==> src/rtl/powerup_drop_controller_pkg.sv <==
// Purpose : shared types and constants for the power-up drop controller and its helpers.
// Latency : n/a (declarations only).
// Backpressure: n/a.
package powerup_pkg;

    typedef enum logic [1:0] {
        IDLE,
        FALLING,
        COLLECTED
    } drop_state_t;

    typedef enum logic {
        PU_TURBO,
        PU_GODMODE
    } powerup_type_t;

    // Fibonacci feedback taps at bit positions 16,14,13,11 (bits 15,13,12,10).
    localparam logic [15:0] LFSR_TAPS = 16'hB400;

    // Height above the discard line where the object starts blinking.
    localparam int BLINK_ZONE = 64;

endpackage

==> src/rtl/powerup_drop_controller_if.sv <==
// Purpose : bundles frame/collision inputs and drawing/pickup outputs of the drop controller.
// Latency : n/a (wires only).
// Backpressure: none; every signal is a level or a one-cycle pulse.
// Ports   : gameActive, startOfFrame, playerPickup (towards controller);
//           topLeftX, topLeftY, powerupVisible, powerupType,
//           TurboCollision, GodModeCollision (from controller).
// Modports: master = frame/collision logic side, slave = drop controller side.
interface powerup_drop_controller_if;

    logic               gameActive;
    logic               startOfFrame;
    logic               playerPickup;
    logic signed [10:0] topLeftX;
    logic signed [10:0] topLeftY;
    logic               powerupVisible;
    logic               powerupType;
    logic               TurboCollision;
    logic               GodModeCollision;

    modport master (
        output gameActive, startOfFrame, playerPickup,
        input  topLeftX, topLeftY, powerupVisible, powerupType,
               TurboCollision, GodModeCollision
    );

    modport slave (
        input  gameActive, startOfFrame, playerPickup,
        output topLeftX, topLeftY, powerupVisible, powerupType,
               TurboCollision, GodModeCollision
    );

endinterface

==> src/rtl/powerup_drop_controller_lfsr16.sv <==
// Purpose : free-running 16-bit Fibonacci LFSR used as a cheap spawn randomiser.
// Latency : advances one step on every clock; output is the register itself.
// Backpressure: none; never stalls.
// Ports   : clk, reset (async, active-high, loads SEED), o_lfsr (current state).
module lfsr16
    import powerup_pkg::*;
#(
    parameter logic [15:0] SEED = 16'hACE1
) (
    input  logic        clk,
    input  logic        reset,
    output logic [15:0] o_lfsr
);

    logic [15:0] r_lfsr;

    // Shift left, feeding back the parity of the tapped bits into bit 0.
    always_ff @(posedge clk or posedge reset) begin
        if (reset) begin
            r_lfsr <= SEED;
        end else begin
            r_lfsr <= {r_lfsr[14:0], ^(r_lfsr & LFSR_TAPS)};
        end
    end

    assign o_lfsr = r_lfsr;

endmodule

==> src/rtl/powerup_drop_controller.sv <==
// Purpose : spawns one falling power-up at a time, moves it per frame, pulses on pickup.
// Latency : pickup sampled at edge N gives the matching collision pulse during cycle N+1.
// Backpressure: none; inputs are levels/pulses, outputs are registered pulses and levels.
// Ports   : clk, reset (async, active-high), bus (powerup_drop_controller_if.slave).
// Option  : define POWERUP_BLINK_EN to blink the object near the bottom of the screen.
module powerup_drop_controller
    import powerup_pkg::*;
#(
    parameter int          SPAWN_FRAMES = 300,
    parameter int          FALL_SPEED   = 2,
    parameter int          TOP_Y        = 0,
    parameter int          BOTTOM_Y     = 448,
    parameter int          X_MIN        = 32,
    parameter logic [15:0] LFSR_SEED    = 16'hACE1
) (
    input  logic                       clk,
    input  logic                       reset,
    powerup_drop_controller_if.slave   bus
);

    localparam int                 CW       = (SPAWN_FRAMES > 1) ? $clog2(SPAWN_FRAMES) : 1;
    localparam logic [CW-1:0]      CNT_LAST = CW'(SPAWN_FRAMES - 1);
    localparam logic signed [10:0] Y_TOP    = 11'(TOP_Y);
    localparam logic signed [10:0] Y_BOT    = 11'(BOTTOM_Y);
    localparam logic signed [10:0] Y_STEP   = 11'(FALL_SPEED);
    localparam logic signed [10:0] X_LEFT   = 11'(X_MIN);

    drop_state_t        r_state;
    drop_state_t        w_next;
    logic [CW-1:0]      r_frame_cnt;
    logic signed [10:0] r_x;
    logic signed [10:0] r_y;
    logic signed [10:0] w_y_next;
    powerup_type_t      r_type;
    logic               r_turbo;
    logic               r_god;
    logic [15:0]        w_lfsr;
    logic               w_unused_lfsr;
    logic               w_spawn;
    logic               w_miss;
    logic               w_fall_step;
    logic               w_blink_vis;
    logic               w_visible;

    lfsr16 #(
        .SEED (LFSR_SEED)
    ) u_lfsr (
        .clk    (clk),
        .reset  (reset),
        .o_lfsr (w_lfsr)
    );

    // Only the low nine bits feed the spawn X; the rest just keep the sequence long.
    assign w_unused_lfsr = ^w_lfsr[15:9];

    assign w_spawn  = (r_state == IDLE) && bus.gameActive && bus.startOfFrame
                      && (r_frame_cnt == CNT_LAST);
    assign w_y_next = r_y + Y_STEP;
    assign w_miss   = (w_y_next >= Y_BOT);
    // A pickup or a freeze on a frame edge wins over the move.
    assign w_fall_step = (r_state == FALLING) && bus.gameActive && !bus.playerPickup
                         && bus.startOfFrame && !w_miss;

    // ---------------- FSM: state register ----------------
    always_ff @(posedge clk or posedge reset) begin
        if (reset) begin
            r_state <= IDLE;
        end else begin
            r_state <= w_next;
        end
    end

    // ---------------- FSM: next state ----------------
    always_comb begin
        w_next = r_state;
        case (r_state)
            IDLE: begin
                if (w_spawn) begin
                    w_next = FALLING;
                end
            end
            FALLING: begin
                if (!bus.gameActive) begin
                    w_next = IDLE;
                end else if (bus.playerPickup) begin
                    w_next = COLLECTED;
                end else if (bus.startOfFrame && w_miss) begin
                    w_next = IDLE;
                end
            end
            COLLECTED: w_next = IDLE;
            default:   w_next = IDLE;
        endcase
    end

    // ---------------- FSM: outputs ----------------
    always_comb begin
        w_visible = 1'b0;
        if (r_state == FALLING) begin
            w_visible = w_blink_vis;
        end
    end

    // ---------------- datapath ----------------
    always_ff @(posedge clk or posedge reset) begin
        if (reset) begin
            r_frame_cnt <= '0;
            r_x         <= X_LEFT;
            r_y         <= Y_TOP;
            r_type      <= PU_TURBO;
            r_turbo     <= 1'b0;
            r_god       <= 1'b0;
        end else begin
            // COLLECTED is only reachable from FALLING, so this fires once per object.
            r_turbo <= (w_next == COLLECTED) && (r_type == PU_TURBO);
            r_god   <= (w_next == COLLECTED) && (r_type == PU_GODMODE);

            if (w_spawn) begin
                r_frame_cnt <= '0;
                r_x         <= X_LEFT + {2'b00, w_lfsr[8:0]};
                r_y         <= Y_TOP;
                r_type      <= powerup_type_t'(w_lfsr[0]);
            end else if ((r_state == IDLE) && bus.gameActive && bus.startOfFrame) begin
                r_frame_cnt <= r_frame_cnt + CW'(1);
            end else if (r_state == COLLECTED) begin
                r_frame_cnt <= '0;
            end

            if (w_fall_step) begin
                r_y <= w_y_next;
            end
        end
    end

`ifdef POWERUP_BLINK_EN
    localparam logic signed [10:0] Y_BLINK = 11'(BOTTOM_Y - BLINK_ZONE);

    logic [2:0] r_blink_cnt;
    logic       r_blink_vis;

    // Every eighth frame inside the blink zone flips visibility; restarts lit on spawn.
    always_ff @(posedge clk or posedge reset) begin
        if (reset) begin
            r_blink_cnt <= 3'd0;
            r_blink_vis <= 1'b1;
        end else if (w_spawn) begin
            r_blink_cnt <= 3'd0;
            r_blink_vis <= 1'b1;
        end else if ((r_state == FALLING) && bus.startOfFrame && (r_y >= Y_BLINK)) begin
            r_blink_cnt <= r_blink_cnt + 3'd1;
            if (r_blink_cnt == 3'd7) begin
                r_blink_vis <= ~r_blink_vis;
            end
        end
    end

    assign w_blink_vis = r_blink_vis;
`else
    assign w_blink_vis = 1'b1;
`endif

    assign bus.topLeftX         = r_x;
    assign bus.topLeftY         = r_y;
    assign bus.powerupVisible   = w_visible;
    assign bus.powerupType      = r_type;
    assign bus.TurboCollision   = r_turbo;
    assign bus.GodModeCollision = r_god;

endmodule

==> src/flat_wrapper.sv <==
// flat-port wrapper written by rule: the top's interface ports become plain ports
module powerup_drop_controller_flat import powerup_pkg::*;
#(
    parameter int          SPAWN_FRAMES = 300,
    parameter int          FALL_SPEED   = 2,
    parameter int          TOP_Y        = 0,
    parameter int          BOTTOM_Y     = 448,
    parameter int          X_MIN        = 32,
    parameter logic [15:0] LFSR_SEED    = 16'hACE1
)
  (clk, reset, bus_gameActive, bus_startOfFrame, bus_playerPickup, bus_topLeftX, bus_topLeftY, bus_powerupVisible, bus_powerupType, bus_TurboCollision, bus_GodModeCollision);
  powerup_drop_controller_if bus_i ();
  input  logic clk;
  input  logic reset;
  input wire logic [$bits(bus_i.gameActive)-1:0] bus_gameActive;
  input wire logic [$bits(bus_i.startOfFrame)-1:0] bus_startOfFrame;
  input wire logic [$bits(bus_i.playerPickup)-1:0] bus_playerPickup;
  output wire logic [$bits(bus_i.topLeftX)-1:0] bus_topLeftX;
  output wire logic [$bits(bus_i.topLeftY)-1:0] bus_topLeftY;
  output wire logic [$bits(bus_i.powerupVisible)-1:0] bus_powerupVisible;
  output wire logic [$bits(bus_i.powerupType)-1:0] bus_powerupType;
  output wire logic [$bits(bus_i.TurboCollision)-1:0] bus_TurboCollision;
  output wire logic [$bits(bus_i.GodModeCollision)-1:0] bus_GodModeCollision;
  assign bus_i.gameActive = bus_gameActive;
  assign bus_i.startOfFrame = bus_startOfFrame;
  assign bus_i.playerPickup = bus_playerPickup;
  assign bus_topLeftX = bus_i.topLeftX;
  assign bus_topLeftY = bus_i.topLeftY;
  assign bus_powerupVisible = bus_i.powerupVisible;
  assign bus_powerupType = bus_i.powerupType;
  assign bus_TurboCollision = bus_i.TurboCollision;
  assign bus_GodModeCollision = bus_i.GodModeCollision;
  powerup_drop_controller #(.SPAWN_FRAMES(SPAWN_FRAMES), .FALL_SPEED(FALL_SPEED), .TOP_Y(TOP_Y), .BOTTOM_Y(BOTTOM_Y), .X_MIN(X_MIN), .LFSR_SEED(LFSR_SEED)) u_core (.clk(clk), .reset(reset), .bus(bus_i));
endmodule
==> config.mk <==
export PLATFORM = ihp-sg13g2
export DESIGN_NAME = powerup_drop_controller_flat
export DESIGN_NICKNAME = d
export VERILOG_FILES = /design/src/rtl/powerup_drop_controller_pkg.sv /design/src/rtl/powerup_drop_controller_if.sv /design/src/rtl/powerup_drop_controller_lfsr16.sv /design/src/rtl/powerup_drop_controller.sv /design/src/flat_wrapper.sv
export SDC_FILE = /design/constraint.sdc
export NUM_CORES = 1
export LEC_CHECK = 0
export BUFFER_PORTS_ARGS = -buffer_cell sg13g2_buf_4
export CAP_MARGIN = 0
export CORE_UTILIZATION = 58
export CTS_BUF_LIST = sg13g2_buf_8
export CTS_CLUSTER_DIAMETER = 30
export DETAILED_ROUTE_END_ITERATION = 8
export PLACE_DENSITY = 0.92
export SLEW_MARGIN = 0
export SYNTH_ARGS = -nofsm -noshare
export SYNTH_HDL_FRONTEND = slang
export SYNTH_SLANG_ARGS = --single-unit
==> constraint.sdc <==
create_clock -name clk -period 1.6 [get_ports clk]
set_input_delay 0.08 -clock clk [delete_from_list [all_inputs] [get_ports clk]]
set_output_delay 0.08 -clock clk [all_outputs]
set_load 0.1 [all_outputs]
After elaboration in Yosys (flattened, before gate mapping):

Cells that the tools add are included.

* flip-flop bits (word level): 52
* word-level logic and storage cells: 44
* output and inout port bits: 26

* add/sub/neg operators: 3
* reductions and logical operators: 16
* multiplexer cells: 11
* bitwise gates (word level): 1
* equality and inequality tests: 4
* magnitude comparators: 1

Operators by type and width (number)
* $mux 9: 3
* $mux 11: 2
* $reduce_xor 16->1: 1
* $add 11x3->11 const B: 1
* $ge 11x10->1 const B: 1
* $add 6x9->10 const A: 1
* $logic_and 1x1->1: 10
* $add 9x1->9 const B: 1
* $eq 9x9->1 const B: 1
* $mux 2: 4
* $eq 2x2->1 const B: 2
* $pmux 2 s2: 1
* $reduce_bool 3->1: 1
* $eq 2x1->1 const B: 1
* $logic_not 1->1: 2
* $logic_not 2->1: 1
* $reduce_bool 2->1: 1
* $mux 1: 1
* $not 1->1: 1

Logic depth before layout (Yosys ltp):

Gate-level depths: netlist of the first run.

* depth after elaboration: 9
* depth in mapped cells: 6
* gate-level depth less buffers: 5

Modules after synthesis:

Synthesis of the first run repeated with hierarchy kept, for this count alone.

* cells, all modules: 214
* area total of the unflattened synthesis: 3969.9 um2

Modules (own cells, without submodules)
* powerup_drop_controller: cells each 182, area an instance 3071.7 um2, times used 1, seq. area each 1616.6 um2
* lfsr16: cells each 32, area an instance 898.1 um2, times used 1, seq. area each 783.8 um2

Worst setup path after synthesis of the first run:

Ideal clock, no wire load.

* path kind: register to register
* start: reg u_core.r_y[2], in the netlist u_core.bus.topLeftY[2]
* end: reg u_core.r_y[10], in the netlist u_core.bus.topLeftY[10]
* setup time: 0.139 ns
* required time: 1.461 ns
* slack: 0.215 ns
* path buffers: 0
* arrival: 1.246 ns
* cell stages (with the launch flop): 6
* path through: dfrbpq_1 > and4_2 > nand4_1 > or3_1 > nand3_1 > o21ai_1

* longest elaborated chain between the ends: 5
* elaborated cells on any way between the ends: 6

RTL lines
* start: declaration: RTL line powerup_drop_controller.sv:32 `logic signed [10:0] r_y;`
* start signal: assignment: RTL line powerup_drop_controller.sv:130 `r_y <= w_y_next;`
* $add 11x3->11 (*): RTL line powerup_drop_controller.sv:58 `assign w_y_next = r_y + Y_STEP;`
* $ge 11x10->1: RTL line powerup_drop_controller.sv:59 `assign w_miss = (w_y_next >= Y_BOT);`
* $logic_not 1->1: RTL line powerup_drop_controller.sv:62 `&& bus.startOfFrame && !w_miss;`
* $logic_and 1x1->1: RTL line powerup_drop_controller.sv:62
* $mux 11 or $reduce_bool 2->1 (tied branches)

Every way passes the cells marked *; elsewhere a longest branch is shown, timed or not.
A chain may end at the register's enable or synchronous reset.

Worst setup path after layout of the first run:

* start: reg u_core.r_y[2], in the netlist u_core.bus.topLeftY[2]
* end: reg u_core.r_y[4], in the netlist u_core.bus.topLeftY[4]

The elaborated chain is that of the path after synthesis.

==> flow_metrics.env, run 1 <==
export IMPL_clock_path_buffers=2
export IMPL_numCtsBuffers=9
export IMPL_preCtsSetupSlack_ns=0.417
export IMPL_drv_fanout=0
export IMPL_synth_area_sq_um=3980
export IMPL_cp_arrival_ns=1.24
export IMPL_dr_first_iter_drc_count=67
export IMPL_synth_largest_area_cell="dfrbpq_1"
export IMPL_syn_avg_cell_area_sq_um=19.2
export IMPL_grt_max_degree=9
export IMPL_cts_tree="built"
export IMPL_r2r_start="u_core.bus.topLeftY[2]"
export IMPL_worstMarginPinSlew_ns=0.280
export IMPL_ant_nets=0
export IMPL_outcome="finished clean"
export IMPL_die_x_um=118
export IMPL_die_height_um=118
export IMPL_gp_congestion=0.475
export IMPL_whs_ns=0.119
export IMPL_cts_sinks=49
export IMPL_grt_pass1_vias=1538
export IMPL_r2r_cells=5
export IMPL_cts_resized=0
export IMPL_rows=21
export IMPL_routed_via_density=6.06
export IMPL_final_common_cell="dfrbpq_1"
export IMPL_wirelength_um=5720
export IMPL_ys_ff_latch=49
export IMPL_layout_drive_gt1_share=0.178
export IMPL_fin_cells=259
export IMPL_area_growth_pct=17.2
export IMPL_worst_slack_ns=0.395
export IMPL_tap_cells=0
export IMPL_ys_warnings_count=1
export IMPL_syn_inst=207
export IMPL_path_class="register to register"
export IMPL_routed_via_count=1570
export IMPL_slew_violations=0
export IMPL_fin_crit_sh=0.753
export IMPL_maxCapViolations=0
export IMPL_synth_cell_types=29
export IMPL_critPathLaunchType="register"
export IMPL_endpoint_kind="register"
export IMPL_grt_overflow_total=0
export IMPL_maxSlewHeadroom=0.888
export IMPL_clkSlewWorstSetupHoldPaths_ns=0.03
export IMPL_fmax_mhz=830
export IMPL_fin_crit_ns=1.21
export IMPL_dieArea_sq_um=13900
export IMPL_synth_top_flop_cell="dfrbpq_1"
export IMPL_placedCellCount=243
export IMPL_synthTopCellsByArea="dfrbpq_1 60%, o21ai_1 6.4%, inv_1 3.3%, xnor2_1 2.9%, nor3_1 2.7%"
export IMPL_p_total_w=0.00254
export IMPL_fin_nets=259
export IMPL_num_antenna_cells=0
export IMPL_clkLatencyLatePin_ns=0.17
export IMPL_drcViolationCount=0
export IMPL_seq_area_frac_synth=0.604
export IMPL_antenna_found_initial=0
export IMPL_p_leak_nw=151
export IMPL_final_setup_viol_count=0
export IMPL_crit_path_end="u_core.bus.topLeftY[4]"
export IMPL_start_util=0.610
export IMPL_vdd_ir_drop_max_v=0.00607
export IMPL_ioPinCount=31
export IMPL_cts_max_level=3
export IMPL_track_usage=0.0595
export IMPL_grt_pass1_wl_um=9180
export IMPL_cts_setup_buffers=0
export IMPL_root_buffer="buf_8"
export IMPL_required_ns=1.63
export IMPL_r2r_end="u_core.bus.topLeftY[4]"
export IMPL_critPathMaxFanout=8
export IMPL_drtPass1Iterations=4
export IMPL_layout_common_cells="49 x dfrbpq_1, 31 x inv_1, 28 x o21ai_1, 28 x buf_4, 14 x buf_1"
export IMPL_hold_viol=0
export IMPL_rrSetupSlack_ns=0.39
export IMPL_powerDensity_nw_per_um2=544
export IMPL_post_dp_hpwl_um=4460
export IMPL_hp_class="primary input to register"
export IMPL_synth_top_cell_area_share=0.604
export IMPL_port_buffers=28
export IMPL_postCtsHoldBufs=0
export IMPL_coreArea_sq_um=6520
export IMPL_rsz0062_at_grt="false"
export IMPL_fin_skew_ns=0.00177
export IMPL_wl_per_cell_um=22.1
export IMPL_fin_tns_setup_ns=0
export IMPL_worstSetupStartpoint="u_core.bus.topLeftY[2]"
## how the worst min path moves through the flow
stage                       startpoint                       to  slack [ns]  cells past startpoint
5_1_grt                 bus_gameActive        u_core.r_state[1]        0.11                      2
4_1_cts                 bus_gameActive        u_core.r_state[1]        0.11                      2
3_3_place_gp   u_core.u_lfsr.o_lfsr[2]  u_core.u_lfsr.o_lfsr[3]        0.20                      0
3_5_place_dp   u_core.u_lfsr.o_lfsr[1]  u_core.u_lfsr.o_lfsr[2]        0.20                      0
6_report                bus_gameActive        u_core.r_state[1]        0.12                      2
2_1_floorplan           bus_gameActive        u_core.r_state[1]        0.19                      1
## cell type report
cell class,instances,area (sq um)
clock buffers,9,212
multi-input cells,126,1360
repair buffers,42,508
flip-flops and latches,49,2400
clock inverters,7,38.1
fillers,266,1860
inverters,24,131
tie cells,2,14.5
## logic make-up after synthesis
kind of cell           after synthesis  share of synthesized area
XOR/XNOR                            13                     0.0475
other                                1                    0.00183
multiplexers                         5                     0.0228
AO/OA/AOI/OAI                       33                     0.0785
AND/OR/NAND/NOR                     75                      0.192
buffers and inverters               31                     0.0534
flip-flops                          49                      0.604
## critical path, stage by stage (launching register included)
cell	delay, ns
dfrbpq_1	0.25
and3_1	0.18
a221oi_1	0.09
or3_1	0.19
a21o_1	0.23
o21ai_1	0.13
## cell usage after synthesis, drive strengths merged (3+ instances only)
cell,count
dfrbpq,49
o21ai,28
inv,24
nand2,14
nor3,14
nor2,9
nand3,8
xnor2,8
and3,7
buf,7
and2,5
mux2,5
xor2,5
and4,4
nand4,4
nor2b,3
or3,3
## flip-flops by register name, indices dropped and copies added, names as in the netlist
name,flops
u_core.bus.topLeftY,10
u_core.r_state,2
u_core.r_frame_cnt,9
u_core.u_lfsr.o_lfsr,16
u_core.bus.GodModeCollision,1
u_core.bus.topLeftX,10
u_core.bus.TurboCollision,1
## layer usage
metal	vias up	wire, um	GRT usage
Metal1	839	-	-
Metal2	692	3030	0.152
Metal3	39	2540	0.0931
Metal4	0	147	0
Metal5	-	0	0
## where the power goes
part / total, W / switching, W / internal [W]
Combinational: 0.000113 / 0.0000675 / 0.0000452
Clock: 0.000718 / 0.000291 / 0.000427
Sequential: 0.00171 / 0.0000407 / 0.00166
Total: 0.00254 / 0.000399 / 0.00214
## stage by stage
step	instance area [sq um]	util
CTS	4660	0.715
detailed placement	4410	0.677
finish	4660	0.715
floorplan	3980	-
global route	4660	0.715
global placement	4410	0.677
Note: power is estimated with default switching activity, not from simulation.
==> inputs of run 2 (changes only) <==
--- a/config.mk
+++ b/config.mk
@@ -5,6 +5,7 @@
 export SDC_FILE = /design/constraint.sdc
 export NUM_CORES = 1
 export LEC_CHECK = 0
+export ABC_AREA = 1
 export BUFFER_PORTS_ARGS = -buffer_cell sg13g2_buf_4
 export CAP_MARGIN = 0
 export CORE_UTILIZATION = 58
==> constraint.sdc (replaced) <==
create_clock -name clk -period 1.2 [get_ports clk]
set_input_delay 0.06 -clock clk [delete_from_list [all_inputs] [get_ports clk]]
set_output_delay 0.06 -clock clk [all_outputs]
set_load 0.1 [all_outputs]
==> run 2 against run 1 <==
Compared with the run above: the run now ends with negative setup slack unresolved; utilization rose by 5.4 points; sequential share of layout area decreased by 3.0 points; first-iteration DRC count is 49% higher; worst hold slack worse by 0.032 ns; sequential power rose by 33%; maximum frequency shrank 7.8%.
==> flow_metrics.env, run 2 <==
export IMPL_outcome="finished with violations"
export IMPL_violations="negative setup slack"
export IMPL_drv_fanout=0
export IMPL_final_common_cell="buf_1"
export IMPL_die_height_um=117
export IMPL_synth_area_sq_um=3890
export IMPL_ioPinCount=31
export IMPL_vdd_ir_drop_max_v=0.00653
export IMPL_grt_overflow_total=0
export IMPL_yosysMostFrequentCell="dfrbpq_1"
export IMPL_worstHoldStart="bus_playerPickup"
export IMPL_gp_congestion=0.473
export IMPL_dpl_instance_area_sq_um=4480
export IMPL_post_dp_hpwl_um=4670
export IMPL_track_usage=0.0748
export IMPL_start_util=0.601
export IMPL_regArea_sq_um=2420
export IMPL_utilization=0.769
export IMPL_syn_inst=219
export IMPL_final_area_sq_um=4980
export IMPL_rows=21
export IMPL_seq_area_frac_synth=0.617
export IMPL_fin_cells=308
export IMPL_num_antenna_cells=0
export IMPL_worst_slack_ns=-0.107
export IMPL_die_x_um=117
export IMPL_drcViolationCount=0
export IMPL_ys_ff_latch=49
export IMPL_hp_class="primary input to register"
export IMPL_p_total_w=0.00340
export IMPL_ys_warnings_count=1
export IMPL_worstSetupStartpoint="u_core.bus.topLeftY[1]"
export IMPL_required_ns=1.25
export IMPL_grt_pass1_vias=1844
export IMPL_clkLatencyLatePin_ns=0.17
export IMPL_preCtsSetupSlack_ns=-0.0515
export IMPL_maxSlewHeadroom=0.912
export IMPL_rsz0062_at_grt="true"
export IMPL_cp_arrival_ns=1.36
export IMPL_port_buffers=28
export IMPL_wirelength_um=7160
export IMPL_synth_common_cells="49 x dfrbpq_1, 31 x inv_1, 31 x nand2_1"
export IMPL_hold_viol=0
export IMPL_critPathLaunchType="register"
export IMPL_routed_via_density=5.95
export IMPL_fmax_mhz=765
export IMPL_numCtsBuffers=9
export IMPL_endpoint_kind="register"
export IMPL_root_buffer="buf_8"
export IMPL_area_growth_pct=28.0
export IMPL_synth_largest_area_cell="dfrbpq_1"
export IMPL_fin_nets=308
export IMPL_fin_crit_ns=1.31
export IMPL_dr_first_iter_drc_count=100
export IMPL_cts_max_level=3
export IMPL_dieArea_sq_um=13700
export IMPL_grt_pass1_wl_um=11500
export IMPL_layout_common_cells="42 x buf_1, 40 x dfrbpq_1, 36 x inv_1"
export IMPL_p_leak_nw=133
export IMPL_filler_cell_count=253
export IMPL_tap_cells=0
export IMPL_critPathMaxFanout=5
export IMPL_largest_reg_flops=16
export IMPL_routed_via_count=1834
export IMPL_cts_tree="built"
export IMPL_antenna_found_initial=0
export IMPL_fin_skew_ns=0.00403
export IMPL_powerDensity_nw_per_um2=683
export IMPL_grt_max_degree=9
export IMPL_cts_sinks=49
export IMPL_layout_drive_gt1_share=0.263
export IMPL_slew_violations=0
export IMPL_syn_avg_cell_area_sq_um=17.8
export IMPL_path_class="register to register"
export IMPL_worstMarginPinSlew_ns=0.220
export IMPL_synth_top_flop_cell="dfrbpq_1"
export IMPL_multi_input_area_sq_um=1270
export IMPL_clock_path_buffers=2
export IMPL_coreArea_sq_um=6480
export IMPL_final_setup_viol_count=11
export IMPL_maxCapViolations=0
export IMPL_r2r_start="u_core.bus.topLeftY[1]"
export IMPL_clkSlewWorstSetupHoldPaths_ns=0.03
export IMPL_drtPass1Iterations=4
export IMPL_synth_top_cell_area_share=0.617
export IMPL_synthTopCellsByArea="dfrbpq_1 62%, nand3_1 5.8%, nand2_1 5.8%, inv_1 4.3%, nor2_1 2.8%"
export IMPL_synth_cell_types=26
export IMPL_fin_crit_sh=1.09
export IMPL_ant_nets=0
export IMPL_placedCellCount=267
export IMPL_wl_per_cell_um=23.2
run 2: worst max-delay path, cell delays in order (launching register included):
cell and delay, ns:
dfrbpq_2 0.20, nand3_1 0.12, nor3_2 0.14, nand4_1 0.17, buf_1 0.11, nand2_2 0.04, nand2_2 0.05, nand2_2 0.05
buf_2 0.11, nand3_1 0.11, nand2_1 0.08
run 2: worst paths after layout:
kind / end / slack (ns) / cells past startpoint
worst max-delay path: u_core.bus.topLeftY[3] / -0.11 / 10
worst min-delay path: u_core.bus.GodModeCollision / 0.09 / 3
worst max register to register: u_core.bus.topLeftY[3] / -0.11 / 10
worst min register to register: u_core.u_lfsr.o_lfsr[4] / 0.21 / 0
max in group asynchronous: u_core.u_lfsr.o_lfsr[8] / 0.62 / 4
min in group asynchronous: u_core.r_frame_cnt[8] / 0.26 / 2
run 2: cell families after synthesis:
logic type	count (synthesis)	synth area share
compound gates	15	0.0350
xor+xnor	10	0.0373
buf+inv	41	0.0699
flops	49	0.617
mux	3	0.0140
other cells	1	0.00186
simple gates	100	0.225
run 2: through the flow:
step	TNS, ns	hold WS (ns)
6_report	-0.783	0.0875
2_1_floorplan	-1.11	0.176
3_3_place_gp	0	0.197
5_1_grt	-1.76	0.101
4_1_cts	-0.0509	0.0859
3_5_place_dp	-0.351	0.202
run 2: layout make-up:
class                   instances  area share
clock buffers                   9      0.0426
clock inverters                 7     0.00765
inverters                      33      0.0375
multi-input cells             128       0.254
flip-flops and latches         49       0.485
tie cells                       2     0.00291
repair buffers                 80       0.170
run 2: what timing repair did:
item | CTS | global route
hold buffers | 0 | 0
setup endpoints to repair | 10 | 22
gates cloned | 0 | 0
pin swaps | 8 | 6
setup buffers | 23 | 4
gates resized for setup | 6 | 13
run 2: per-layer routing:
layer   up-vias  wire length (um)  global-route usage  part of all wire
Metal1      911                 -                   -                 -
Metal2      819              3800               0.205              0.53
Metal3      104              2720              0.0982              0.38
Metal4        0               636              0.0118             0.089
Metal5        -                 0                   0                 0
run 2: power by group:
group / internal, W / switching (W)
combinational: 0.0000456 / 0.0000996
clock: 0.000569 / 0.000409
sequential: 0.00225 / 0.0000315
==> inputs of run 3 (changes only) <==
--- a/config.mk
+++ b/config.mk
@@ -8,11 +8,11 @@
 export ABC_AREA = 1
 export BUFFER_PORTS_ARGS = -buffer_cell sg13g2_buf_4
 export CAP_MARGIN = 0
-export CORE_UTILIZATION = 58
+export CORE_UTILIZATION = 50
 export CTS_BUF_LIST = sg13g2_buf_8
 export CTS_CLUSTER_DIAMETER = 30
 export DETAILED_ROUTE_END_ITERATION = 8
-export PLACE_DENSITY = 0.92
+export PLACE_DENSITY = 0.82
 export SLEW_MARGIN = 0
 export SYNTH_ARGS = -nofsm -noshare
 export SYNTH_HDL_FRONTEND = slang
==> constraint.sdc (replaced) <==
create_clock -name clk -period 1.6 [get_ports clk]
set_input_delay 0.08 -clock clk [delete_from_list [all_inputs] [get_ports clk]]
set_output_delay 0.08 -clock clk [all_outputs]
set_load 0.1 [all_outputs]
==> run 3 against run 2 <==
Compared with the run above: the run now ends clean; largest power group unchanged; maximum frequency shrank 12%; non-clock buffer count is 38 lower; setup slack better by 0.22 ns; register-to-register slack improved by 0.22 ns; first-iteration DRC count fell by 20%; sequential cell count stayed put; final area is 8.2% lower; critical path depth increased by 1; sequential power decreased by 25%.
==> flow_metrics.env, run 3 (synthesized netlist as in run 2, its figures left out) <==
export IMPL_critPathLaunchType="register"
export IMPL_metal3_length_um=2230
export IMPL_wl_metal4_um=207
export IMPL_cts_resized=0
export IMPL_r2r_end="u_core.bus.topLeftY[7]"
export IMPL_min_to="u_core.r_state[1]"
export IMPL_track_usage=0.0543
export IMPL_clkLatencyLatePin_ns=0.17
export IMPL_worstHoldStart="bus_playerPickup"
export IMPL_cpPeakStageDelay_ns=0.25
export IMPL_busiest_layer="Metal2"
export IMPL_p_sw_w=0.000372
export IMPL_drv_fanout=0
export IMPL_cts_tree="built"
export IMPL_worstMarginPinSlew_ns=0.284
export IMPL_rrSetupSlack_ns=0.12
export IMPL_numCtsBuffers=9
export IMPL_wl_per_cell_um=20.7
export IMPL_grt_metal3_usage=0.0799
export IMPL_power_switching_share=0.148
export IMPL_fin_crit_ns=1.48
export IMPL_grt_pass1_vias=1497
export IMPL_r2r_start="u_core.bus.topLeftY[1]"
export IMPL_comb_power_share=0.035
export IMPL_rsz0062_at_grt="false"
export IMPL_final_setup_viol_count=0
export IMPL_largest_reg_flops=16
export IMPL_fin_crit_sh=0.928
export IMPL_endpoint_kind="register"
export IMPL_required_ns=1.65
export IMPL_grt_overflow_total=0
export IMPL_port_buffers=28
export IMPL_seq_power_share=0.678
export IMPL_fin_nets=270
export IMPL_gp_congestion=0.480
export IMPL_grtUsagemetal4=0.00214
export IMPL_powerDensity_nw_per_um2=549
export IMPL_num_antenna_cells=0
export IMPL_layout_drive_gt1_share=0.193
export IMPL_post_dp_hpwl_um=4360
export IMPL_tap_cells=0
export IMPL_postCtsHoldBufs=0
export IMPL_antenna_found_initial=0
export IMPL_root_buffer="buf_8"
export IMPL_routed_via_density=5.56
export IMPL_worstSetupStartpoint="u_core.bus.topLeftY[1]"
export IMPL_grt_pass1_wl_um=9200
export IMPL_fin_tns_setup_ns=0
export IMPL_cts_max_level=3
export IMPL_clock_path_buffers=2
export IMPL_cp_arrival_ns=1.54
export IMPL_final_common_cell="dfrbpq_1"
export IMPL_die_x_um=123
export IMPL_metal2_length_um=3160
export IMPL_grt_max_degree=9
export IMPL_wirelength_um=5600
export IMPL_outcome="finished clean"
export IMPL_hp_class="primary input to register"
export IMPL_r2r_cells=11
export IMPL_clkSlewWorstSetupHoldPaths_ns=0.03
export IMPL_vdd_ir_drop_max_v=0.00445
export IMPL_ioPinCount=31
export IMPL_path_class="register to register"
export IMPL_critPathMaxFanout=8
export IMPL_ant_nets=0
export IMPL_drtPass1Iterations=4
export IMPL_critPathSlowestCell="dfrbpq_1"
export IMPL_metal2_usage=0.144
export IMPL_layout_common_cells="49 x dfrbpq_1, 38 x inv_1, 31 x nand2_1"
export IMPL_path_cells="nand2_2 > nor3_2 > nand3_1 > nor2b_2 > nand3_1 > nand2_1 > nand2_2 > nand2_2 > buf_1 > nand3_1 > nand2_1"
export IMPL_rows=22
export IMPL_p_leak_nw=203
export IMPL_start_util=0.533
export IMPL_die_height_um=123
export IMPL_holdPathStages=3
export IMPL_p_total_w=0.00251
export IMPL_hold_viol=0
export IMPL_cts_setup_buffers=0
export IMPL_maxCapViolations=0
export IMPL_dr_first_iter_drc_count=80
export IMPL_coreArea_sq_um=7300
export IMPL_cts_sinks=49
export IMPL_slew_violations=0
export IMPL_maxSlewHeadroom=0.887
export IMPL_p_int_w=0.00214
export IMPL_area_growth_pct=17.6
export IMPL_fin_skew_ns=0.00208
export IMPL_routed_via_count=1502
export IMPL_drcViolationCount=0
export IMPL_clockPowerShare=0.287
export IMPL_dieArea_sq_um=15200
export IMPL_fmax_mhz=674
run 3: cell types whose count changed in the layout (fill, tap and decap cells not counted), sizes merged:
cell,previous run,this run
buf,89,51
run 3: worst max-delay path: cells and delay by family (launching register included):
family,cells,cell delay [ns]
buffers and inverters,1,0.16
DFF,1,0.25
and+or+nand+nor,10,0.96
run 3: power by group through the flow:
stage                     sequential [W]  clock [W]  combinational (W)
after global routing             0.00171   0.000792           0.000102
final                            0.00170   0.000721          0.0000878
after global placement           0.00172          0          0.0000858
after detailed placement         0.00172          0          0.0000889
after CTS                        0.00170   0.000739          0.0000879
after floorplan                  0.00171          0          0.0000674
run 3: worst max-delay path by stage:
stage / to / slack (ns) / cells past startpoint
after detailed placement: u_core.bus.topLeftY[1] / 0.16 / 11
final: u_core.bus.topLeftY[7] / 0.12 / 11
after global placement: u_core.bus.topLeftY[1] / 0.23 / 11
after CTS: u_core.bus.topLeftY[7] / 0.12 / 11
after floorplan: u_core.bus.topLeftY[1] / 0.09 / 9
after global routing: u_core.bus.topLeftY[7] / 0.007 / 11
run 3: per-layer routing:
layer	vias to the layer above	share of wire
Metal5	-	0
Metal3	26	0.40
Metal4	0	0.037
Metal2	649	0.56
Metal1	827	-
run 3: area by class of cell:
cell class | instances | area (sq um)
fillers | 350 | 2730
flip-flops and latches | 49 | 2400
multi-input cells | 128 | 1220
repair buffers | 42 | 512
clock buffers | 9 | 212
inverters | 33 | 183
clock inverters | 7 | 38.1
tie cells | 2 | 14.5
run 3: per-stage QoR:
step / utilization / setup slack (ns) / hold WS [ns] / cells / area, sq um
2_1_floorplan: - / 0.0864 / 0.193 / 220 / 3900
3_3_place_gp: 0.592 / 0.230 / 0.197 / 254 / 4330
3_5_place_dp: 0.592 / 0.156 / 0.198 / 254 / 4330
4_1_cts: 0.626 / 0.124 / 0.0936 / 270 / 4580
5_1_grt: 0.626 / 0.00682 / 0.0981 / 270 / 4580
6_report: 0.626 / 0.115 / 0.0974 / 270 / 4580
